===== src/rtl/riscv_instruction_encoder_if.sv =====
// Operation-in / machine-word-out bus of the RV32I instruction encoder.
// The master side issues operations and consumes words.
interface riscv_instruction_encoder_if #(
    parameter int unsigned ADDR_WIDTH = 10
);
    logic                  inValid;
    logic                  inReady;
    logic [4:0]            inOp;
    logic [4:0]            inRd;
    logic [4:0]            inRs1;
    logic [4:0]            inRs2;
    logic [31:0]           inImm;
    logic                  outValid;
    logic                  outReady;
    logic [31:0]           outInstruction;
    logic [ADDR_WIDTH-1:0] outAddress;
    logic                  errorFlag;

    modport master (
        output inValid, inOp, inRd, inRs1, inRs2, inImm, outReady,
        input  inReady, outValid, outInstruction, outAddress, errorFlag
    );

    modport slave (
        input  inValid, inOp, inRd, inRs1, inRs2, inImm, outReady,
        output inReady, outValid, outInstruction, outAddress, errorFlag
    );
endinterface


===== src/rtl/riscv_instruction_encoder.sv =====
// RV32I instruction encoder: turns operations into machine words with sequential word
// addresses, expands LI into LUI+ADDI and flags illegal ops / out-of-range immediates.
module riscv_instruction_encoder #(
    parameter int unsigned ADDR_WIDTH = 10,
    parameter int unsigned BASE_ADDR  = 0
) (
    input  logic                        clk,
    input  logic                        rst,
    riscv_instruction_encoder_if.slave  bus
);
    typedef enum logic [0:0] {StIdle, StLiLo} state_e;

    state_e                state_q, state_d;
    logic                  valid_q, valid_d;
    logic [31:0]           instr_q, instr_d;
    logic [31:0]           pend_q, pend_d;
    logic [ADDR_WIDTH-1:0] addr_q, addr_d;
    logic                  err_q, err_d;

    logic        in_ready, accept, xfer;
    logic [31:0] word, li_lo;
    logic [19:0] li_hi;
    logic        legal, is_li;
    logic        i_ok, b_ok, j_ok;
    logic [2:0]  r_f3;
    logic [6:0]  r_f7;

    assign xfer     = valid_q & bus.outReady;
    assign in_ready = (state_q == StIdle) & (~valid_q | bus.outReady);
    assign accept   = bus.inValid & in_ready;

    // Sign-extension checks: upper bits must all equal the sign bit of the field.
    assign i_ok = (&bus.inImm[31:11]) | ~(|bus.inImm[31:11]);
    assign b_ok = ~bus.inImm[0] & ((&bus.inImm[31:12]) | ~(|bus.inImm[31:12]));
    assign j_ok = ~bus.inImm[0] & ((&bus.inImm[31:20]) | ~(|bus.inImm[31:20]));

    // ADDI sign-extends its 12-bit immediate, so LUI pre-compensates when bit 11 is set.
    assign li_hi = bus.inImm[31:12] + {19'd0, bus.inImm[11]};
    assign li_lo = {bus.inImm[11:0], bus.inRd, 3'b000, bus.inRd, 7'b0010011};

    always_comb begin
        r_f7 = (bus.inOp == 5'd1 || bus.inOp == 5'd7) ? 7'b0100000 : 7'b0000000;
        case (bus.inOp)
            5'd0, 5'd1: r_f3 = 3'b000;
            5'd2:       r_f3 = 3'b001;
            5'd3:       r_f3 = 3'b010;
            5'd4:       r_f3 = 3'b011;
            5'd5:       r_f3 = 3'b100;
            5'd6, 5'd7: r_f3 = 3'b101;
            5'd8:       r_f3 = 3'b110;
            default:    r_f3 = 3'b111;
        endcase
    end

    always_comb begin
        word  = '0;
        legal = 1'b1;
        is_li = 1'b0;
        case (bus.inOp)
            5'd0, 5'd1, 5'd2, 5'd3, 5'd4, 5'd5, 5'd6, 5'd7, 5'd8, 5'd9:
                word = {r_f7, bus.inRs2, bus.inRs1, r_f3, bus.inRd, 7'b0110011};
            5'd10: begin
                word  = {bus.inImm[11:0], bus.inRs1, 3'b000, bus.inRd, 7'b0010011};
                legal = i_ok;
            end
            5'd11: begin
                word  = {bus.inImm[11:0], bus.inRs1, 3'b010, bus.inRd, 7'b0000011};
                legal = i_ok;
            end
            5'd12: begin
                word  = {bus.inImm[11:5], bus.inRs2, bus.inRs1, 3'b010, bus.inImm[4:0],
                         7'b0100011};
                legal = i_ok;
            end
            5'd13, 5'd14: begin
                word  = {bus.inImm[12], bus.inImm[10:5], bus.inRs2, bus.inRs1,
                         2'b00, bus.inOp == 5'd14, bus.inImm[4:1], bus.inImm[11], 7'b1100011};
                legal = b_ok;
            end
            5'd15: begin
                word  = {bus.inImm[20], bus.inImm[10:1], bus.inImm[11], bus.inImm[19:12],
                         bus.inRd, 7'b1101111};
                legal = j_ok;
            end
            5'd16: begin
                word  = {bus.inImm[11:0], bus.inRs1, 3'b000, bus.inRd, 7'b1100111};
                legal = i_ok;
            end
            5'd17: word = {bus.inImm[31:12], bus.inRd, 7'b0110111};
            5'd18: begin
                word  = {li_hi, bus.inRd, 7'b0110111};
                is_li = 1'b1;
            end
            default: legal = 1'b0;
        endcase
    end

    always_comb begin
        state_d = state_q;
        valid_d = valid_q & ~xfer;
        instr_d = instr_q;
        pend_d  = pend_q;
        err_d   = err_q;
        addr_d  = xfer ? addr_q + ADDR_WIDTH'(1) : addr_q;
        case (state_q)
            StIdle: begin
                if (accept) begin
                    if (legal) begin
                        valid_d = 1'b1;
                        instr_d = word;
                        if (is_li) begin
                            pend_d  = li_lo;
                            state_d = StLiLo;
                        end
                    end else begin
                        err_d = 1'b1;
                    end
                end
            end
            StLiLo: begin
                if (xfer) begin
                    valid_d = 1'b1;
                    instr_d = pend_q;
                    state_d = StIdle;
                end
            end
            default: state_d = StIdle;
        endcase
    end

    always_ff @(posedge clk) begin
        if (rst) begin
            state_q <= StIdle;
            valid_q <= 1'b0;
            instr_q <= '0;
            pend_q  <= '0;
            addr_q  <= ADDR_WIDTH'(BASE_ADDR);
            err_q   <= 1'b0;
        end else begin
            state_q <= state_d;
            valid_q <= valid_d;
            instr_q <= instr_d;
            pend_q  <= pend_d;
            addr_q  <= addr_d;
            err_q   <= err_d;
        end
    end

    assign bus.inReady        = in_ready;
    assign bus.outValid       = valid_q;
    assign bus.outInstruction = instr_q;
    assign bus.outAddress     = addr_q;
    assign bus.errorFlag      = err_q;
endmodule


===== src/flat_wrapper.sv =====
// flat-port wrapper written by rule: the top's interface ports become plain ports
module riscv_instruction_encoder_flat 
#(
    parameter int unsigned ADDR_WIDTH = 10,
    parameter int unsigned BASE_ADDR  = 0
)
  (clk, rst, bus_inValid, bus_inOp, bus_inRd, bus_inRs1, bus_inRs2, bus_inImm, bus_outReady, bus_inReady, bus_outValid, bus_outInstruction, bus_outAddress, bus_errorFlag);
  riscv_instruction_encoder_if #(.ADDR_WIDTH(ADDR_WIDTH)) bus_i ();
  input  logic clk;
  input  logic rst;
  input wire logic [$bits(bus_i.inValid)-1:0] bus_inValid;
  input wire logic [$bits(bus_i.inOp)-1:0] bus_inOp;
  input wire logic [$bits(bus_i.inRd)-1:0] bus_inRd;
  input wire logic [$bits(bus_i.inRs1)-1:0] bus_inRs1;
  input wire logic [$bits(bus_i.inRs2)-1:0] bus_inRs2;
  input wire logic [$bits(bus_i.inImm)-1:0] bus_inImm;
  input wire logic [$bits(bus_i.outReady)-1:0] bus_outReady;
  output wire logic [$bits(bus_i.inReady)-1:0] bus_inReady;
  output wire logic [$bits(bus_i.outValid)-1:0] bus_outValid;
  output wire logic [$bits(bus_i.outInstruction)-1:0] bus_outInstruction;
  output wire logic [$bits(bus_i.outAddress)-1:0] bus_outAddress;
  output wire logic [$bits(bus_i.errorFlag)-1:0] bus_errorFlag;
  assign bus_i.inValid = bus_inValid;
  assign bus_i.inOp = bus_inOp;
  assign bus_i.inRd = bus_inRd;
  assign bus_i.inRs1 = bus_inRs1;
  assign bus_i.inRs2 = bus_inRs2;
  assign bus_i.inImm = bus_inImm;
  assign bus_i.outReady = bus_outReady;
  assign bus_inReady = bus_i.inReady;
  assign bus_outValid = bus_i.outValid;
  assign bus_outInstruction = bus_i.outInstruction;
  assign bus_outAddress = bus_i.outAddress;
  assign bus_errorFlag = bus_i.errorFlag;
  riscv_instruction_encoder #(.ADDR_WIDTH(ADDR_WIDTH), .BASE_ADDR(BASE_ADDR)) u_core (.clk(clk), .rst(rst), .bus(bus_i));
endmodule

===== config.mk =====
export PLATFORM = ihp-sg13g2
export DESIGN_NAME = riscv_instruction_encoder_flat
export DESIGN_NICKNAME = d
export VERILOG_FILES = /design/src/rtl/riscv_instruction_encoder_if.sv /design/src/rtl/riscv_instruction_encoder.sv /design/src/flat_wrapper.sv
export SDC_FILE = /design/constraint.sdc
export NUM_CORES = 1
export LEC_CHECK = 0
export BUFFER_PORTS_ARGS = -buffer_cell sg13g2_buf_2
export CAP_MARGIN = 20
export CORE_MARGIN = 17
export CORE_UTILIZATION = 54
export DETAILED_ROUTE_END_ITERATION = 10
export PLACE_DENSITY_LB_ADDON = 0.1
export REMOVE_ABC_BUFFERS = 1
export SLEW_MARGIN = 25
export SYNTH_ARGS = -nofsm -noshare
export SYNTH_HDL_FRONTEND = slang
export SYNTH_SLANG_ARGS = --single-unit

===== constraint.sdc =====
create_clock -name clk -period 1.85 [get_ports clk]
set_input_delay 0.0925 -clock clk [delete_from_list [all_inputs] [get_ports clk]]
set_output_delay 0.0925 -clock clk [all_outputs]
set_load 0.05 [all_outputs]

==> flow_metrics.env, run 1 <==
export IMPL_critical_path_class="flip-flop to flip-flop"
export IMPL_violations="fanout limit"
export IMPL_setup_ws_ps=214
export IMPL_rsz0062_at_grt="false"
export IMPL_track_usage_pct=11.3
export IMPL_grt_remaining_overflow=0
export IMPL_yosys_area_top_type_share_pct=38.0
export IMPL_gp_congestion=0.541
export IMPL_dieHeight_um=156
export IMPL_routed_wl_um=19800
export IMPL_cpMaxStageDelayCell="dfrbpq_1"
export IMPL_holdCritPathClass="primary input to flip-flop"
export IMPL_rows=31
export IMPL_relSlewSlack_pct=85.5
export IMPL_fp_coreArea_um2=14200
export IMPL_fillerInstances=719
export IMPL_synth_area_leaders="dfrbpq_1, nor2_1, a21oi_1"
export IMPL_cts_tree="done"
export IMPL_h_tree_depth=4
export IMPL_finClkSkew_ps=4.93
export IMPL_syn2layout_area_growth_pct=24.4
export IMPL_finalCriticalPeriod_ps=1640
export IMPL_pin_count=101
export IMPL_cts_sinks=62
export IMPL_drt_initial_drc_count=328
export IMPL_nWellTaps=0
export IMPL_clkTransAtPathRegs_ps=30
export IMPL_root_buffer="buf_4"
export IMPL_top_layer="Metal4"
export IMPL_port_buffers=100
export IMPL_ys_warn_count=1
export IMPL_finalSetupViolCount=0
export IMPL_start_util_pct=56.3
export IMPL_cp_required_ps=2050
export IMPL_grt_pass1_vias=4711
export IMPL_diodes=0
export IMPL_slew_viol_final=0
export IMPL_crit_fanout=8
export IMPL_tightest_slew_ps=365
export IMPL_final_net_count=824
export IMPL_clk_path_buf_depth=2
export IMPL_yosysSeqAreaShare_pct=38.0
export IMPL_path_cells="a21oi_1 > nand2_1 > buf_2 > nor2_1 > buf_1 > buf_1 > nand2_1 > a21oi_1"
export IMPL_die_width_um=156
export IMPL_end_kind="flip-flop"
export IMPL_ant_nets=0
export IMPL_wl_metal3_um=8740
export IMPL_dieArea_um2=24200
export IMPL_numCtsBuffers=17
export IMPL_via_per_inst=6.20
export IMPL_power_density_nw_per_um2=335
export IMPL_arrival_ps=1840
export IMPL_synthCells=571
export IMPL_hold_viol=0
export IMPL_route_detailed_drc=0
export IMPL_vias=4762
export IMPL_utilization_pct=70.1
export IMPL_wl_metal4_um=1170
export IMPL_timing_fmax_mhz=611
export IMPL_max_stage_delay_ps=230
export IMPL_start_kind="flip-flop"
export IMPL_vdd_drop_max_uv=8100
export IMPL_clock_latency_ps=340
export IMPL_metal2Wirelength_um=9920
export IMPL_drv_fanout=1
export IMPL_pre_cts_ws_ps=184
export IMPL_cts_setup_buffers=0
export IMPL_yosys_area_top_type="dfrbpq_1"
export IMPL_hpwl_um=15800
export IMPL_ys_ff_latch=62
export IMPL_grt_pass1_wl_um=31100
export IMPL_post_route_period_util_pct=88.4
export IMPL_layout_drive_gt1_share_pct=16.1
export IMPL_status="finished, violations left"
export IMPL_syn_cell_area_um2=7990
export IMPL_cap_violations=0
export IMPL_p_leak_nw=318
export IMPL_wire_per_inst_um=25.8
export IMPL_yosysUniqueCellTypes=34
export IMPL_synth_area_per_cell_um2=14.0
export IMPL_grt_max_degree=17
export IMPL_drt_pass1_iter_count=5
export IMPL_antenna_found_initial=0
path summary, 6_finish.rpt:
kind / end / startpoint / slack (ps) / cells past startpoint
worst max register to register: u_core.pend_q[17]$_SDFFE_PP0P_ / u_core.bus.outValid$_SDFF_PP0_ / 210 / 8
worst min register to register: u_core.bus.outInstruction[20]$_SDFFE_PP0P_ / u_core.bus.outInstruction[20]$_SDFFE_PP0P_ / 300 / 2
worst min-delay path: u_core.pend_q[20]$_SDFFE_PP0P_ / bus_inImm[0] / 10 / 3
worst max-delay path: u_core.pend_q[17]$_SDFFE_PP0P_ / u_core.bus.outValid$_SDFF_PP0_ / 210 / 8
worst max-delay path, delay by kind of cell, from the launching register on:
kind | cells | cell delay (ps)
buffers and inverters | 3 | 580
and+or+nand+nor | 3 | 410
AOI/OAI and AO/OA | 2 | 290
DFF | 1 | 230
state kept, by name (all words and copies together) (netlist names):
name                       count
u_core.bus.errorFlag           1
u_core.bus.outAddress         10
u_core.bus.outInstruction     31
u_core.bus.outValid            1
u_core.pend_q                 18
u_core.state_q                 1
metal layers:
metal   global-route usage (%)  up-vias
Metal2                    28.5     2156
Metal4                   0.113        0
Metal3                    17.6      216
Metal5                       0        -
Metal1                       -     2390
through the flow:
step / hold WS, ps / instances / power, mW / instance area, um2 / TNS, ps
floorplan: 145 / 578 / 2.09 / 7940 / -11820
global placement: 274 / 732 / 2.26 / 9250 / 0
detailed placement: 283 / 732 / 2.27 / 9250 / 0
CTS: 1.61 / 768 / 3.34 / 9930 / 0
global route: 10.3 / 768 / 3.45 / 9930 / 0
finish: 13.4 / 768 / 3.33 / 9930 / 0
synth_stat cells (all sizes together):
| library cell | count |
|---|---|
| a21o | 12 |
| a21oi | 50 |
| a221oi | 30 |
| a22oi | 13 |
| and2 | 10 |
| and3 | 3 |
| and4 | 3 |
| buf | 54 |
| dfrbpq | 62 |
| inv | 33 |
| mux2 | 21 |
| nand2 | 38 |
| nand2b | 10 |
| nand3 | 23 |
| nand3b | 2 |
| nand4 | 21 |
| nor2 | 70 |
| nor2b | 25 |
| nor3 | 14 |
| nor4 | 8 |
| o21ai | 41 |
| or2 | 2 |
| or3 | 3 |
| or4 | 3 |
| tiehi | 1 |
| xnor2 | 11 |
| xor2 | 8 |
layout make-up:
type,instances,area [um2],share of cell area [%]
tie cells,62,450,4.53
clock buffers,17,392,3.95
repair buffers,171,1590,16.0
multi-input cells,421,4270,43.0
clock inverters,2,10.9,0.110
flip-flops and latches,62,3040,30.6
inverters,33,180,1.81
placed cells by master, fill, tap and decap left out, drive strengths merged, types with 8 or more instances in the layout:
cell type and count:
a21o 12, a21oi 50, a221oi 30, a22oi 13, and2 10, buf 171
dfrbpq 62, dlygate4sd3 17, inv 35, mux2 21, nand2 38, nand2b 10
nand3 23, nand4 21, nor2 70, nor2b 25, nor3 14, nor4 8
o21ai 41, tiehi 62, xnor2 11, xor2 8
power by group:
part	internal, mW	switching (mW)
clock	0.654	0.393
sequential	1.85	0.0115
combinational	0.162	0.255
total	2.67	0.659
cells by family after synthesis:
| kind of cell | share of synthesized area (%) |
|---|---|
| XOR/XNOR | 3.45 |
| other | 0.0909 |
| flip-flops | 38.0 |
| AND/OR/NAND/NOR | 25.8 |
| buffers and inverters | 8.34 |
| AO/OA/AOI/OAI | 19.5 |
| multiplexers | 4.77 |
repair_timing:
item / CTS / global route
hold buffers: 17 / 0
gates resized for setup: 0 / 0
hold endpoints to repair: 16 / 0
No activity file was read; power rests on OpenSTA's default activity.
==> inputs of run 2 (changes only) <==
--- a/config.mk
+++ b/config.mk
@@ -6,12 +6,11 @@
 export NUM_CORES = 1
 export LEC_CHECK = 0
 export BUFFER_PORTS_ARGS = -buffer_cell sg13g2_buf_2
-export CAP_MARGIN = 20
+export CAP_MARGIN = 25
 export CORE_MARGIN = 17
 export CORE_UTILIZATION = 54
 export DETAILED_ROUTE_END_ITERATION = 10
 export PLACE_DENSITY_LB_ADDON = 0.1
-export REMOVE_ABC_BUFFERS = 1
 export SLEW_MARGIN = 25
 export SYNTH_ARGS = -nofsm -noshare
 export SYNTH_HDL_FRONTEND = slang
==> run 2 against run 1 <==
  * Non-clock buffer count grew 4
  * The run still ends with fanout limit unresolved
  * Sequential power is essentially flat
  * Critical endpoint is now u_core.pend_q[15]$_SDFFE_PP0P_
  * Utilization grew 0.20 points
==> flow_metrics.env, run 2 (synthesis results as in run 1) <==
export IMPL_status="finished, violations left"
export IMPL_violations="fanout limit"
export IMPL_grt_pass1_wl_um=31700
export IMPL_start_kind="flip-flop"
export IMPL_drt_pass1_iter_count=5
export IMPL_hpwl_um=16300
export IMPL_finClkSkew_ps=5.23
export IMPL_via_per_inst=6.29
export IMPL_drt_initial_drc_count=423
export IMPL_most_common_layout_cells="buf_2, nor2_1, dfrbpq_1, tiehi, buf_1"
export IMPL_slew_viol_final=0
export IMPL_cp_required_ps=2060
export IMPL_layout_drive_gt1_share_pct=16.1
export IMPL_route_detailed_drc=0
export IMPL_placed_cells=736
export IMPL_crit_fanout=8
export IMPL_finalCriticalPeriod_ps=1740
export IMPL_relSlewSlack_pct=80.8
export IMPL_power_density_nw_per_um2=335
export IMPL_vdd_drop_max_uv=11700
export IMPL_rows=31
export IMPL_gp_congestion=0.573
export IMPL_numCtsBuffers=17
export IMPL_grt_pass1_vias=4831
export IMPL_nWellTaps=0
export IMPL_pin_count=101
export IMPL_fillerInstances=745
export IMPL_start_util_pct=56.3
export IMPL_hold_viol=0
export IMPL_dieArea_um2=24200
export IMPL_root_buffer="buf_4"
export IMPL_die_width_um=156
export IMPL_wl_metal4_um=1300
export IMPL_cts_tree="done"
export IMPL_metal2Wirelength_um=9650
export IMPL_clkTransAtPathRegs_ps=30
export IMPL_cap_violations=0
export IMPL_wire_per_inst_um=26.1
export IMPL_seqCellArea_um2=3040
export IMPL_antenna_found_initial=0
export IMPL_ant_nets=0
export IMPL_post_route_period_util_pct=93.9
export IMPL_p_leak_nw=309
export IMPL_track_usage_pct=11.4
export IMPL_drv_fanout=1
export IMPL_grt_max_degree=17
export IMPL_instances_no_fill=772
export IMPL_fp_coreArea_um2=14200
export IMPL_dieHeight_um=156
export IMPL_top_layer="Metal5"
export IMPL_diodes=0
export IMPL_final_net_count=828
export IMPL_routed_wl_um=20100
export IMPL_holdCritPathClass="primary input to flip-flop"
export IMPL_grt_remaining_overflow=0
export IMPL_multi_input_area_um2=4270
export IMPL_finalSetupViolCount=0
export IMPL_tightest_slew_ps=482
export IMPL_wl_metal3_um=8960
export IMPL_port_buffers=100
export IMPL_cts_sinks=62
export IMPL_arrival_ps=1950
export IMPL_critical_path_class="flip-flop to flip-flop"
export IMPL_h_tree_depth=4
export IMPL_setup_tns_final_ps=0
export IMPL_rsz0062_at_grt="false"
export IMPL_clock_latency_ps=330
export IMPL_timing_fmax_mhz=575
export IMPL_syn2layout_area_growth_pct=24.8
export IMPL_final_common_cell="buf_2"
export IMPL_largest_reg_flops=31
export IMPL_vias=4855
export IMPL_clk_path_buf_depth=2
export IMPL_end_kind="flip-flop"
[run 2: layout make-up]
type | instances | share of cell area (%)
clock buffer | 17 | 3.93
clock inverter | 2 | 0.109
inverter | 33 | 1.80
multi-input combinational | 421 | 42.9
sequential | 62 | 30.5
tie | 62 | 4.52
timing repair buffer | 175 | 16.2
[run 2: routing by layer]
metal,global-route usage [%],vias to the layer above
Metal1,-,2394
Metal2,27.4,2189
Metal3,18.2,253
Metal4,0.717,19
Metal5,0.281,-
[run 2: final timing paths]
kind                                                                  from                                          to  slack, ps  depth (start not counted)
worst max-delay path                        u_core.bus.outValid$_SDFF_PP0_              u_core.pend_q[15]$_SDFFE_PP0P_        110                          8
worst max register to register              u_core.bus.outValid$_SDFF_PP0_              u_core.pend_q[15]$_SDFFE_PP0P_        110                          8
worst min register to register  u_core.bus.outInstruction[12]$_SDFFE_PP0P_  u_core.bus.outInstruction[12]$_SDFFE_PP0P_        310                          2
worst min-delay path                                         bus_inImm[11]              u_core.pend_q[31]$_SDFFE_PP0P_         10                          3
[run 2: critical path: stages, from the launching register on]
cell,delay [ps]
dfrbpq_1,240
a21oi_1,210
nand2_1,210
nor2_1,140
buf_1,120
buf_1,180
nand2_1,90
a21oi_1,70
dlygate4sd3_1,370
[run 2: what timing repair did]
action	4_1_cts	5_1_grt
setup buffers	0	0
hold buffers	17	0
gates resized for setup	0	0
endpoints found under the hold margin	17	0
[run 2: report_power, final]
group	total, mW	switching [mW]	internal (mW)
Clock	1.05	0.399	0.654
Sequential	1.86	0.0113	1.85
Combinational	0.424	0.261	0.162
Total	3.34	0.672	2.67
[run 2: metrics by stage]
stage | hold WS, ps | total power [mW] | worst slack, ps | util (%) | cell area [um2]
floorplan | 198 | 2.14 | 42.3 | - | 8430
global placement | 274 | 2.27 | 218 | 65.5 | 9280
detailed placement | 280 | 2.28 | 151 | 65.5 | 9280
CTS | 9.82 | 3.35 | 169 | 70.3 | 9960
global route | 14.1 | 3.45 | 51.7 | 70.3 | 9960
finish | 10.2 | 3.34 | 112 | 70.3 | 9960
